## src/rtl/gps_pkg.sv

```systemverilog
// rtl/gps_pkg.sv - shared GPS path types and constants
package gps_pkg;

    typedef enum logic [1:0] {
        ST_IDLE  = 2'd0,
        ST_START = 2'd1,
        ST_DATA  = 2'd2,
        ST_STOP  = 2'd3
    } rx_state_t;

    localparam int GPS_B = 8;

    localparam logic [7:0] NMEA_DOLLAR = 8'h24;
    localparam logic [7:0] NMEA_STAR   = 8'h2A;
    localparam logic [7:0] NMEA_COMMA  = 8'h2C;

endpackage

```

## src/rtl/gps_rx_sync.sv

```systemverilog
// rtl/gps_rx_sync.sv - two-flop synchroniser for asynchronous GPS inputs, idles high
module gps_rx_sync (
    input  logic clock,
    input  logic reset,
    input  logic din,
    output logic dout
);

    logic stage1;

    // Resets to 1 so an idle-high line never looks like a falling edge after reset.
    always_ff @(posedge clock) begin
        if (!reset) begin
            stage1 <= 1'b1;
            dout   <= 1'b1;
        end else begin
            stage1 <= din;
            dout   <= stage1;
        end
    end

endmodule

```

## src/rtl/gps_uart_rx.sv

```systemverilog
// rtl/gps_uart_rx.sv - 8N1 UART receiver feeding the GPS byte interface
module gps_uart_rx
    import gps_pkg::*;
#(
    parameter int CLOCK_HZ = 50_000_000,
    parameter int BAUD     = 9600,
    parameter int B        = GPS_B
) (
    input  logic         clock,
    input  logic         reset,
    input  logic         rx,
    output logic [B-1:0] data,
    output logic         load,
    output logic         framing_error,
    output logic         busy
);

    localparam int BIT_CYCLES = CLOCK_HZ / BAUD;
    localparam int HALF       = BIT_CYCLES / 2;
    localparam int CW         = $clog2(BIT_CYCLES);
    localparam int BW         = $clog2(B + 1);

    localparam logic [CW-1:0] BIT_LAST  = CW'(BIT_CYCLES - 1);
    localparam logic [CW-1:0] HALF_LAST = CW'(HALF - 1);
    localparam logic [BW-1:0] BITS_LAST = BW'(B - 1);

    if (BIT_CYCLES < 4) begin : g_bit_cycles_check
        $error("gps_uart_rx: CLOCK_HZ/BAUD must be at least 4");
    end

    rx_state_t     state;
    logic [CW-1:0] cnt;
    logic [BW-1:0] bitcnt;
    logic [B-1:0]  shreg;
    logic          rx_s;
    logic          rx_prev;

    gps_rx_sync u_sync (
        .clock (clock),
        .reset (reset),
        .din   (rx),
        .dout  (rx_s)
    );

    // One-cycle delayed copy of the synchronised line for falling-edge detection.
    always_ff @(posedge clock) begin
        if (!reset) begin
            rx_prev <= 1'b1;
        end else begin
            rx_prev <= rx_s;
        end
    end

    // Frame FSM: start qualification at mid start bit, then one sample per bit period.
    always_ff @(posedge clock) begin
        if (!reset) begin
            state         <= ST_IDLE;
            cnt           <= '0;
            bitcnt        <= '0;
            shreg         <= '0;
            data          <= '0;
            load          <= 1'b0;
            framing_error <= 1'b0;
            busy          <= 1'b0;
        end else begin
            load          <= 1'b0;
            framing_error <= 1'b0;
            unique case (state)
                ST_IDLE: begin
                    // Only a fresh high-to-low transition starts a frame.
                    if (rx_prev && !rx_s) begin
                        state <= ST_START;
                        cnt   <= '0;
                        busy  <= 1'b1;
                    end
                end
                ST_START: begin
                    if (cnt == HALF_LAST) begin
                        if (rx_s) begin
                            // Line already back high at mid start bit: a glitch.
                            state <= ST_IDLE;
                            busy  <= 1'b0;
                        end else begin
                            state  <= ST_DATA;
                            cnt    <= '0;
                            bitcnt <= '0;
                        end
                    end else begin
                        cnt <= cnt + 1'b1;
                    end
                end
                ST_DATA: begin
                    if (cnt == BIT_LAST) begin
                        // LSB arrives first, so shift in at the top and move right.
                        shreg <= {rx_s, shreg[B-1:1]};
                        cnt   <= '0;
                        if (bitcnt == BITS_LAST) begin
                            state  <= ST_STOP;
                            bitcnt <= '0;
                        end else begin
                            bitcnt <= bitcnt + 1'b1;
                        end
                    end else begin
                        cnt <= cnt + 1'b1;
                    end
                end
                ST_STOP: begin
                    if (cnt == BIT_LAST) begin
                        if (rx_s) begin
                            data <= shreg;
                            load <= 1'b1;
                        end else begin
                            framing_error <= 1'b1;
                        end
                        // Leave at mid stop bit so a back-to-back start edge is not missed.
                        state <= ST_IDLE;
                        cnt   <= '0;
                        busy  <= 1'b0;
                    end else begin
                        cnt <= cnt + 1'b1;
                    end
                end
                default: begin
                    state <= ST_IDLE;
                    busy  <= 1'b0;
                end
            endcase
        end
    end

endmodule

```

## config.mk

```make
export PLATFORM = ihp-sg13g2
export DESIGN_NAME = gps_uart_rx
export DESIGN_NICKNAME = d
export VERILOG_FILES = /design/src/rtl/gps_pkg.sv /design/src/rtl/gps_rx_sync.sv /design/src/rtl/gps_uart_rx.sv
export SDC_FILE = /design/constraint.sdc
export NUM_CORES = 1
export LEC_CHECK = 0
export BUFFER_PORTS_ARGS = -buffer_cell sg13g2_buf_2
export CAP_MARGIN = 40
export CORE_MARGIN = 20
export CORE_UTILIZATION = 25
export DETAILED_ROUTE_END_ITERATION = 16
export MAX_ROUTING_LAYER = Metal4
export PLACE_DENSITY = 0.48
export SKIP_LAST_GASP = 1
export SYNTH_ARGS = -nofsm -noshare
export SYNTH_HDL_FRONTEND = slang
export SYNTH_SLANG_ARGS = --single-unit
```

## constraint.sdc

```tcl
create_clock -name clock -period 4.05 [get_ports clock]
set_clock_uncertainty 0.1 [all_clocks]
set_input_delay 0 -clock clock [delete_from_list [all_inputs] [get_ports clock]]
set_output_delay 0 -clock clock [all_outputs]
set_load 0.005 [all_outputs]
```

## ihp-sg13g2_excerpts/config.mk

```make
# Some lines of ihp-sg13g2/config.mk
# The design's config.mk overrides what is set with ?=.
export DONT_USE_CELLS += \
sg13g2_lgcp_1 \
sg13g2_sighold \
sg13g2_slgcp_1 \
sg13g2_dfrbp_2
export MIN_ROUTING_LAYER    ?= Metal2
export MAX_ROUTING_LAYER    ?= Metal5
```

## ihp-sg13g2_excerpts/tech.lef

```lef
# Some lines of ihp-sg13g2/lef/sg13g2_tech.lef
LAYER Metal2
  TYPE ROUTING ;
  DIRECTION VERTICAL ;
  PITCH 0.48 ;
  WIDTH 0.20 ;
END Metal2
LAYER Metal3
  TYPE ROUTING ;
  DIRECTION HORIZONTAL ;
  PITCH 0.42 ;
  WIDTH 0.20 ;
END Metal3
LAYER Metal4
  TYPE ROUTING ;
  DIRECTION VERTICAL ;
  PITCH 0.48 ;
  WIDTH 0.20 ;
END Metal4
LAYER Metal5
  TYPE ROUTING ;
  DIRECTION HORIZONTAL ;
  PITCH 0.42 ;
  WIDTH 0.20 ;
END Metal5
# Some lines of ihp-sg13g2/lef/sg13g2_stdcell.lef
SITE CoreSite
  CLASS CORE ;
  SIZE 0.48 BY 3.78 ;
END CoreSite
```

## ihp-sg13g2_excerpts/setRC.tcl

```tcl
# Some lines of ihp-sg13g2/setRC.tcl
# kohm/um and pF/um, for estimates until the routed wires are extracted.
set_layer_rc -layer Metal2 -resistance 2.53519E-03 -capacitance 1.69121E-04
set_layer_rc -layer Metal3 -resistance 1.54329E-03 -capacitance 1.82832E-04
set_layer_rc -layer Metal4 -resistance 6.31424E-04 -capacitance 1.66454E-04
set_layer_rc -layer Metal5 -resistance 6.84051E-04 -capacitance 8.57431E-05
set_wire_rc -signal -resistance 2.07259E-03 -capacitance 1.73072E-04
set_wire_rc -clock -resistance 2.48603E-03 -capacitance 1.44812E-04
```

## ihp-sg13g2_excerpts/cells.lib

```liberty
/* An excerpt, not the whole library; the values are those that the flow read. It holds, for a
   selection of cell families, the type with the most instances after synthesis of run 1. It also
   covers part of the worst setup path after layout of run 1. Delay tables are given for some arcs
   of that path. Everything else is left out. */
/* ihp-sg13g2/lib/sg13g2_stdcell_typ_1p20V_25C.lib */
library (sg13g2_stdcell_typ_1p20V_25C) {
  delay_model : table_lookup;
  capacitive_load_unit (1,pf);
  leakage_power_unit : "1pW";
  time_unit : "1ns";
  voltage_unit : "1V";
  nom_temperature : 25;
  nom_voltage : 1.2;
  operating_conditions (sg13g2_stdcell_typ_1p20V_25C) {
    process : 1;
    temperature : 25;
    voltage : 1.2;
  }
  lu_table_template (TIMING_DELAY_7x7ds1) {
    variable_1 : input_net_transition;
    variable_2 : total_output_net_capacitance;
  }
  cell (sg13g2_and2_1) {
    area : 9.072;
    cell_leakage_power : 137.61;
    pin (X) {
      direction : "output";
      function : "(A*B)";
      timing () {
        related_pin : "B";
        timing_sense : positive_unate;
        timing_type : combinational;
        cell_rise (TIMING_DELAY_7x7ds1) {
          index_1 ("0.0186, 0.0966, 0.174, 0.3294, 0.6408, 1.263, 2.5074");
          index_2 ("0.001, 0.0234, 0.039, 0.0648, 0.108, 0.18, 0.3");
          values ( \
            "0.0708644, 0.139707, 0.183297, 0.254913, 0.374553, 0.573992, 0.906072", \
            "0.101782, 0.171414, 0.21506, 0.286705, 0.406499, 0.60576, 0.938076", \
            "0.12286, 0.19369, 0.237393, 0.309169, 0.428788, 0.628273, 0.960245", \
            "0.153264, 0.226618, 0.270243, 0.341977, 0.461873, 0.661303, 0.993491", \
            "0.194895, 0.275986, 0.319144, 0.390797, 0.510158, 0.709518, 1.04161", \
            "0.249501, 0.343695, 0.388548, 0.460117, 0.57928, 0.778562, 1.11102", \
            "0.321032, 0.436225, 0.485923, 0.559083, 0.679413, 0.879465, 1.2122" \
          );
        }
      }
    }
    pin (A) {
      direction : "input";
      capacitance : 0.00254256;
      rise_capacitance : 0.00254437;
      fall_capacitance : 0.00254074;
    }
    pin (B) {
      direction : "input";
      capacitance : 0.00253612;
      rise_capacitance : 0.0025895;
      fall_capacitance : 0.00248274;
    }
  }
  cell (sg13g2_buf_1) {
    area : 7.2576;
    pin (X) {
      direction : "output";
      function : "A";
      timing () {
        related_pin : "A";
        timing_sense : positive_unate;
        timing_type : combinational;
        cell_fall (TIMING_DELAY_7x7ds1) {
          index_1 ("0.0186, 0.0966, 0.174, 0.3294, 0.6408, 1.263, 2.5074");
          index_2 ("0.001, 0.0234, 0.039, 0.0648, 0.108, 0.18, 0.3");
          values ( \
            "0.0526983, 0.107891, 0.142774, 0.200168, 0.296146, 0.455843, 0.722237", \
            "0.0854813, 0.142136, 0.177085, 0.234525, 0.330515, 0.491617, 0.756459", \
            "0.105421, 0.163464, 0.198522, 0.256115, 0.352066, 0.511884, 0.778005", \
            "0.132725, 0.194589, 0.229552, 0.287209, 0.383192, 0.54323, 0.809102", \
            "0.16867, 0.237272, 0.27227, 0.32979, 0.425438, 0.585066, 0.851331", \
            "0.212305, 0.292907, 0.329177, 0.387075, 0.482603, 0.641712, 0.908017", \
            "0.262584, 0.362418, 0.402889, 0.463657, 0.559591, 0.719389, 0.985341" \
          );
        }
      }
    }
    pin (A) {
      direction : "input";
      capacitance : 0.00226339;
      rise_capacitance : 0.00229273;
      fall_capacitance : 0.00223405;
    }
  }
  cell (sg13g2_dfrbpq_1) {
    area : 48.9888;
    cell_leakage_power : 510.516;
    pin (Q) {
      direction : "output";
      function : "IQ";
      timing () {
        related_pin : "CLK";
        timing_sense : non_unate;
        timing_type : rising_edge;
        cell_rise (TIMING_DELAY_7x7ds1) {
          index_1 ("0.0186, 0.0966, 0.174, 0.3294, 0.6408, 1.263, 2.5074");
          index_2 ("0.001, 0.0234, 0.039, 0.0648, 0.108, 0.18, 0.3");
          values ( \
            "0.156312, 0.221556, 0.264872, 0.336742, 0.456284, 0.655461, 0.98727", \
            "0.193883, 0.259702, 0.303134, 0.374646, 0.494267, 0.693571, 1.02603", \
            "0.219552, 0.28525, 0.328671, 0.400172, 0.519756, 0.718981, 1.05283", \
            "0.258003, 0.323679, 0.367198, 0.438686, 0.558207, 0.75734, 1.0894", \
            "0.313349, 0.378983, 0.422406, 0.494019, 0.613563, 0.812697, 1.14462", \
            "0.389671, 0.455303, 0.498808, 0.570266, 0.689911, 0.889149, 1.22102", \
            "0.492522, 0.55849, 0.601935, 0.673454, 0.793027, 0.992345, 1.32417" \
          );
        }
      }
    }
    pin (CLK) {
      direction : "input";
      capacitance : 0.00276968;
      rise_capacitance : 0.00296935;
      fall_capacitance : 0.00253673;
    }
    pin (D) {
      direction : "input";
      capacitance : 0.00141962;
      rise_capacitance : 0.00140953;
      fall_capacitance : 0.00142972;
    }
    pin (RESET_B) {
      direction : "input";
      capacitance : 0.00508666;
      rise_capacitance : 0.00509659;
      fall_capacitance : 0.00507838;
    }
    ff (IQ,IQN) {
      clear : "RESET_B'";
      clocked_on : "CLK";
      next_state : "D";
    }
  }
  cell (sg13g2_nor2_1) {
    area : 7.2576;
    cell_leakage_power : 82.9235;
    pin (Y) {
      direction : "output";
      function : "!(A+B)";
    }
    pin (A) {
      direction : "input";
      capacitance : 0.00304068;
      rise_capacitance : 0.00301218;
      fall_capacitance : 0.00306918;
    }
    pin (B) {
      direction : "input";
      capacitance : 0.00291906;
      rise_capacitance : 0.00299277;
      fall_capacitance : 0.00284534;
    }
  }
}
```

* Yosys cells after proc, flatten, opt, wreduce, memory -nomap -nowiden
Index checks and enable logic that the tools add are counted.
Widths: inputs -> output; s select.
** Word-level totals
- Output and inout port bits :: 11
- Input port bits :: 3
- Register bits :: 41
** Operators by class
- Equality and inequality tests :: 14
- Reductions and logical operators :: 13
- $add $sub $neg :: 2
- Mux-type cells :: 24
** Operator list (number)
- $mux 13 :: 4
- $pmux 13 s3 :: 1
- $mux 4 :: 4
- $add 13x1->13 const B :: 1
- $eq 13x12->1 const B :: 1
- $eq 13x13->1 const B :: 1
- $mux 2 :: 6
- $ne 2x2->1 const B :: 6
- $reduce_and 5->1 :: 2
- $pmux 2 s4 :: 1
- $pmux 4 s2 :: 1
- $mux 1 :: 6
- $reduce_and 3->1 :: 2
- $add 4x1->4 const B :: 1
- $eq 2x2->1 const B :: 2
- $eq 4x3->1 const B :: 1
- $reduce_and 2->1 :: 2
- $reduce_and 4->1 :: 1
- $ne 3x3->1 const B :: 1
- $pmux 1 s3 :: 1
- $reduce_bool 3->1 :: 1
- $eq 2x1->1 const B :: 1
- $logic_not 2->1 :: 1
- $ne 2x1->1 const B :: 1
- other kinds (4) :: 4

* Logic depth before layout (Yosys ltp)
Gate-level depths: netlist of run 1.
- Word-level depth :: 4
- Gate-level depth with buffers :: 7
- Depth with buffers taken out :: 5

* Modules after synthesis
Synthesis of run 1 repeated with hierarchy kept, for this count alone.
** Unflattened totals
- Cells, all modules :: 249
- Area, all modules :: 4017.0 sq um
** By module, submodules not included
- gps_uart_rx :: sequential area each 1910.6 sq um, area each 3893.6 sq um, cells each 244, instances 1
- gps_rx_sync :: sequential area each 98.0 sq um, area each 123.4 sq um, cells each 5, instances 1

* Worst setup path before layout of run 1
Ideal clock, no wire load.
- Path type :: reg2reg
- Start point :: reg cnt[2]
- End point :: reg data[0]
- Stages on the path, launching flop included :: 8
- Data required time :: 3.833 ns
- Buffers on the path :: 2
- Data arrival time :: 1.124 ns
- Library setup time :: 0.117 ns
- Period minus slack after synthesis :: 1.341 ns
- Setup slack :: 2.709 ns
- Cell sequence :: dfrbpq_1 -> nand4_1 -> buf_4 -> nor4_2 -> nand4_1 -> buf_4 -> mux2_1 -> and2_1
** On the way
- Cells in the longest elaborated chain, start to end :: 2
** Ends and longest elaborated chain
- start: declaration :: line gps_uart_rx.sv:32 : logic [CW-1:0] cnt;
- start signal: assignment :: line gps_uart_rx.sv:89 : cnt <= cnt + 1'b1;
- start signal: assignment :: line gps_uart_rx.sv:104 : cnt <= cnt + 1'b1;
- start signal: assignment :: line gps_uart_rx.sv:120 : cnt <= cnt + 1'b1;
- $eq 13x13->1 :: line gps_uart_rx.sv:108 : if (cnt == BIT_LAST) begin
- $reduce_and 3->1 (no line)
- end signal: assignment :: line gps_uart_rx.sv:110 : data <= shreg;
- end: declaration :: line gps_uart_rx.sv:12 : output logic [B-1:0] data,
No other way between the ends.
A chain may end at the register's enable or synchronous reset.

* Worst setup path in the final report of run 1
- Start point :: reg cnt[2]
- End point :: reg data[4]
Same word-level chain as after synthesis.

* Use of the excerpt's cells after synthesis of run 1
** Cells by type
- dfrbpq_1 :: number 41, total area 2008.5 sq um
- and2_1 :: number 18, total area 163.3 sq um
- nor2_1 :: number 18, total area 130.6 sq um
- buf_1 :: number 6, total area 43.5 sq um
- other types (24) :: number 135, total area 1473.2 sq um
- all cells :: number 218, total area 3819.2 sq um

* Cell delays on the worst setup path of the routed design of run 1
Loads are pin plus wire capacitance. Wire resistance can move a delay away from a plain table lookup.
** Start of the path
- Path type :: reg2reg
- Launch clock arrival :: 0.2322 ns
** Arc by arc
- dfrbpq_1 :: pins CLK to Q, edges rise to rise, input wire delay 0.0000 ns, input transition 0.0448 ns, fanout 4, load capacitance 0.0240 pF, arc delay 0.2358 ns
- nand4_1 :: pins C to Y, edges rise to fall, input wire delay 0.0004 ns, input transition 0.1034 ns, fanout 8, load capacitance 0.0359 pF, arc delay 0.3878 ns
- nor4_2 :: pins D to Y, edges fall to rise, input wire delay 0.0003 ns, input transition 0.4111 ns, fanout 8, load capacitance 0.0344 pF, arc delay 0.3856 ns
- nand4_1 :: pins C to Y, edges rise to fall, input wire delay 0.0008 ns, input transition 0.3775 ns, fanout 2, load capacitance 0.0074 pF, arc delay 0.2171 ns
- buf_1 :: pins A to X, edges fall to fall, input wire delay 0.0001 ns, input transition 0.1453 ns, fanout 8, load capacitance 0.0579 pF, arc delay 0.2314 ns
- mux2_1 :: pins S to X, edges fall to rise, input wire delay 0.0021 ns, input transition 0.1837 ns, fanout 1, load capacitance 0.0050 pF, arc delay 0.1836 ns
- and2_1 :: pins B to X, edges rise to rise, input wire delay 0.0000 ns, input transition 0.0389 ns, fanout 1, load capacitance 0.0024 pF, arc delay 0.0832 ns
** At the end point
- Data arrival time :: 1.9603 ns
- Data required time :: 4.0723 ns
- Setup slack :: 2.1120 ns

==> results of run 1 <==
[worst max-delay path, delay by kind of cell, from the launching register on]
kind,cells,cell delay (ns)
DFF,1,0.24
muxes,1,0.18
and+or+nand+nor,4,1.08
buffers and inverters,1,0.23
[logic make-up (layout without fill, tap and decap cells)]
family / after synthesis / count (layout) / synth area share
and+or+nand+nor: 104 / 104 / 0.2475
DFF: 41 / 41 / 0.5259
AOI/OAI and AO/OA: 26 / 26 / 0.07124
buffers and inverters: 20 / 51 / 0.03943
muxes: 16 / 16 / 0.07601
xor gates and xnor gates: 10 / 10 / 0.03801
other: 1 / 41 / 0.001900
[state kept, by name (all words and copies together), names as in the netlist]
name and cells:
bitcnt 4, busy 1, cnt 13, data 8, framing_error 1, load 1
rx_prev 1, shreg 8, state 2, u_sync.dout 1, u_sync.stage1 1
[power by group]
part	switching [mW]	internal, mW
clock	0.0983	0.0868
combinational	0.0179	0.00833
sequential	0.00238	0.548
[final timing paths]
path	startpoint	endpoint	slack, ns	depth (start not counted)
hold reg to reg	u_sync.stage1	u_sync.dout	0.17	1
hold / removal	u_sync.stage1	u_sync.dout	0.17	1
setup / recovery	cnt[2]	data[4]	2.11	6
setup reg to reg	cnt[2]	data[4]	2.11	6
[what timing repair did]
| item | CTS | global route |
|---|---|---|
| endpoints found under the setup margin | 0 | 0 |
| endpoints found under the hold margin | 6 | 0 |
| hold buffers | 2 | 0 |
[synthesized netlist by cell type]
master / number
nor4_2: 1
o21ai_1: 11
buf_4: 3
buf_2: 1
and2_1: 18
inv_1: 10
nand3b_1: 1
nand2_1: 11
buf_1: 6
or4_1: 1
nand4_1: 4
dfrbpq_1: 41
a22oi_1: 2
a21oi_2: 1
xnor2_1: 10
or3_1: 2
mux2_1: 16
nor2_1: 18
a221oi_1: 5
nor4_1: 8
and3_1: 1
nand2b_1: 11
nor3_1: 13
nor2b_1: 1
nand3_1: 7
tiehi: 1
a21oi_1: 7
or2_1: 7
[final cells by class]
class / instances / area [sq um]
sequential: 41 / 2009
fill: 984 / 10050
multi-input combinational: 156 / 1653
timing repair buffer: 25 / 223.2
clock buffer: 9 / 130.6
inverter: 10 / 54.43
tie: 41 / 297.6
clock inverter: 7 / 38.10
[through the flow]
stage | power (mW) | setup slack, ns
6_report | 0.7621 | 2.112
5_1_grt | 0.7912 | 1.910
4_1_cts | 0.7687 | 2.119
3_5_place_dp | 0.5822 | 2.131
3_3_place_gp | 0.5826 | 2.163
2_1_floorplan | 0.5753 | 2.709
[per-layer routing]
metal | vias to the layer above | wire length [um]
Metal4 | 0 | 78
Metal2 | 697 | 3060
Metal3 | 19 | 2896
Metal5 | - | 0
Metal1 | 882 | -
==> impl_metrics.json, run 1 <==
{
  "status": "finished clean",
  "min_path_type": "reg -> reg",
  "gp_congestion": 0.5577,
  "n_tap_cell": 0,
  "grt_use_metal4": 0,
  "core_region_area_sq_um": 14460,
  "use_metal3": 0.05916,
  "die_y_um": 163.6,
  "clock.fmax_ghz": 0.5160,
  "ys_warn_count": 1,
  "grt_max_degree": 9,
  "portBuffers": 13,
  "whs_ns": 0.1704,
  "nNetsFinal": 287,
  "wl_per_cell_um": 20.88,
  "syn_avg_cell_area_sq_um": 17.52,
  "firstDrtPassIters": 4,
  "grt_setup_unrepaired": "no",
  "area_growth_pct": 15.34,
  "yosys.area.top_type_share": 0.5259,
  "yosysSeqAreaShare": 0.5259,
  "power_density_nw_per_um2": 173.0,
  "cp_max_fo": 8,
  "cts_setup_buffers": 0,
  "endpoint_kind": "flop",
  "clk_latency_ns": 0.23,
  "syn_area_sq_um": 3819,
  "synth_area_leaders": "dfrbpq_1 53%, mux2_1 7.6%, and2_1 4.3%",
  "grt.total_usage": 0.04711,
  "hold_viol_final": 0,
  "tightest_slew_ns": 0.4766,
  "finalSetupTns_ns": 0,
  "crit_top_cell": "nand4_1",
  "fin_crit_sh": 0.4785,
  "slowest_delay_ns": 0.39,
  "drv_fanout": 0,
  "layout_min_cycle_time_ns": 1.938,
  "worstPathRequired_ns": 4.07,
  "antenna_found_initial": 0,
  "slew-limit-headroom": 0.8099,
  "cp_cell_sequence": "nand4_1, nor4_2, nand4_1, buf_1, mux2_1, and2_1",
  "die-area_sq_um": 26770,
  "std_cell_rows": 31,
  "drt_wl_total_um": 6034,
  "cp_data_arrival_time_ns": 1.96,
  "ys_types": 28,
  "cts.sinks": 41,
  "pin_count": 14,
  "cts_buffers": 9,
  "stdcell_area_sq_um": 4405,
  "grt_pass1_wl_um": 10110,
  "drtIter0Drc": 79,
  "drv_slew": 0,
  "setup_viol": 0,
  "cts_root_buffer": "buf_4",
  "start_util": 0.2642,
  "maxCapViolations": 0,
  "cp-start-kind": "flop",
  "grt_busiest_layer": "Metal2",
  "grt_overflow_total": 0,
  "p_leak_nw": 637.3,
  "final_cells": 289,
  "drcViolationCount": 0,
  "clkSlewWorstSetupHoldPaths_ns": 0.05,
  "slowest_stage": "nand4_1",
  "metal2_usage": 0.07858,
  "viasPerCell": 5.529,
  "cts-root-to-sink-buffers": 2,
  "place_area_sq_um": 4204,
  "peakVddDrop_mv": 1.682,
  "drive_above_1_share": 0.08304,
  "dp_hpwl_um": 4570,
  "dp_cells": 271,
  "fin_util": 0.3048,
  "syn_inst": 218,
  "htreeDepth": 3,
  "grt_pass1_vias": 1783,
  "cts_tree": "built",
  "ys_ff_latch": 41,
  "diodes": 0,
  "drtAntennaViolNets": 0,
  "via_count": 1598,
  "mostFrequentLayoutCells": "41 x dfrbpq_1, 41 x tiehi, 18 x and2_1, 18 x nor2_1, 17 x inv_1",
  "crit_type": "reg -> reg",
  "synth_top_area_cell": "dfrbpq_1",
  "cts.repair.resized": 0,
  "die_x_um": 163.6
}
Note: power is estimated with default switching activity, not from simulation.
==> inputs of run 2 (changes only) <==
==> constraint.sdc (replaced) <==
create_clock -name clock -period 1.8 [get_ports clock]
set_clock_uncertainty 0.1 [all_clocks]
set_input_delay 0 -clock clock [delete_from_list [all_inputs] [get_ports clock]]
set_output_delay 0 -clock clock [all_outputs]
set_load 0.005 [all_outputs]
==> run 2 against run 1 <==
- critical path depth is the same
- wire length grew 3.0%
- hold slack lost 0.00056 ns
- highest routed layer unchanged
==> impl_metrics.json, run 2 (synthesis gave the netlist of run 1 again) <==
{
  "status": "finished clean",
  "cpLargestDelayFamily": "simple AND/OR/NAND/NOR gates",
  "cp.buffers_inverters": 1,
  "reg.largest.list": "cnt (13), data (8), shreg (8)",
  "cts_tree": "built",
  "firstDrtPassIters": 6,
  "min_path_type": "reg -> reg",
  "dp_hpwl_um": 4701,
  "peakVddDrop_mv": 5.001,
  "n_tap_cell": 0,
  "clk_latency_ns": 0.24,
  "endpoint_kind": "flop",
  "clkSlewWorstSetupHoldPaths_ns": 0.04,
  "grt_pass1_wl_um": 10430,
  "drtIter0Drc": 66,
  "die_x_um": 163.6,
  "grt_max_degree": 9,
  "drv_fanout": 0,
  "drv_slew": 0,
  "grt_pass1_vias": 1777,
  "diodes": 0,
  "finalPower_mw": 1.716,
  "cts_root_buffer": "buf_4",
  "start_util": 0.2642,
  "tightest_slew_ns": 0.3479,
  "hold_buffers": 2,
  "cts_setup_buffers": 0,
  "antenna_found_initial": 0,
  "fillCellCount": 991,
  "fin_crit_sh": 0.8793,
  "std_cell_rows": 31,
  "crit_type": "reg -> reg",
  "stdcell_area_sq_um": 4449,
  "setup_viol": 0,
  "grt_setup_unrepaired": "no",
  "final_cells": 295,
  "finalSetupTns_ns": 0,
  "maxCapViolations": 0,
  "cts_buffers": 9,
  "cp_data_arrival_time_ns": 1.60,
  "place_area_sq_um": 4248,
  "slowest_delay_ns": 0.25,
  "drt_wl_total_um": 6216,
  "pin_count": 14,
  "via_count": 1634,
  "drtAntennaViolNets": 0,
  "hold_viol_final": 0,
  "area_growth_pct": 16.48,
  "cp_cell_sequence": "nand4_1, nor4_2, nand4_1, buf_1, mux2_1, and2_1",
  "viasPerCell": 5.539,
  "top_register": "cnt",
  "layout_min_cycle_time_ns": 1.583,
  "portBuffers": 13,
  "drcViolationCount": 0,
  "grt_overflow_total": 0,
  "drive_above_1_share": 0.08136,
  "cp_max_fo": 8,
  "die_y_um": 163.6,
  "mostFrequentLayoutCells": "41 x dfrbpq_1, 41 x tiehi, 18 x and2_1, 18 x nor2_1, 17 x inv_1",
  "whs_ns": 0.1699,
  "worstPathRequired_ns": 1.82,
  "wl_per_cell_um": 21.07,
  "core_region_area_sq_um": 14460,
  "htreeDepth": 3,
  "power_density_nw_per_um2": 385.6,
  "clock.fmax_ghz": 0.6318,
  "slowest_stage": "nor4_2",
  "p_leak_nw": 632.8,
  "dp_cells": 277,
  "slew-limit-headroom": 0.8612,
  "gp_congestion": 0.5578,
  "largest_reg_flops": 13,
  "die-area_sq_um": 26770,
  "nNetsFinal": 293,
  "cts.repair.resized": 0,
  "cp-start-kind": "flop",
  "cts-root-to-sink-buffers": 2,
  "cts.sinks": 41,
  "crit_top_cell": "nand4_1",
  "grt.total_usage": 0.04878
}
-- run 2: per-stage QoR --
stage            util  setup WS (ns)
6_report       0.3078         0.2173
4_1_cts        0.3078         0.2203
2_1_floorplan       -         0.4594
3_3_place_gp   0.2938         0.2979
3_5_place_dp   0.2938         0.2377
5_1_grt        0.3078        0.06571
-- run 2: layer usage --
layer	wire length, um	vias to the layer above	track usage
Metal5	0	-	-
Metal4	76	0	0
Metal1	-	892	-
Metal2	3188	720	0.08338
Metal3	2951	22	0.05968
-- run 2: power by group --
part / switching, mW / total (mW) / internal (mW)
registers: 0.00646 / 1.24 / 1.23
clock network: 0.223 / 0.418 / 0.195
logic: 0.0389 / 0.0581 / 0.0192
-- run 2: layout make-up --
class                   instances  area (sq um)  share of cell area
flip-flops and latches         41          2009              0.4515
multi-input cells             156          1653              0.3715
tie cells                      41         297.6             0.06688
repair buffers                 31         266.7             0.05995
clock buffers                   9         130.6             0.02936
inverters                      10         54.43             0.01223
clock inverters                 7         38.10            0.008564
-- run 2: final timing paths --
path                 endpoint     startpoint  cells after the start  slack [ns]
setup / recovery      data[7]         cnt[2]                      6        0.22
hold / removal    u_sync.dout  u_sync.stage1                      1        0.17
setup reg to reg      data[7]         cnt[2]                      6        0.22
hold reg to reg   u_sync.dout  u_sync.stage1                      1        0.17
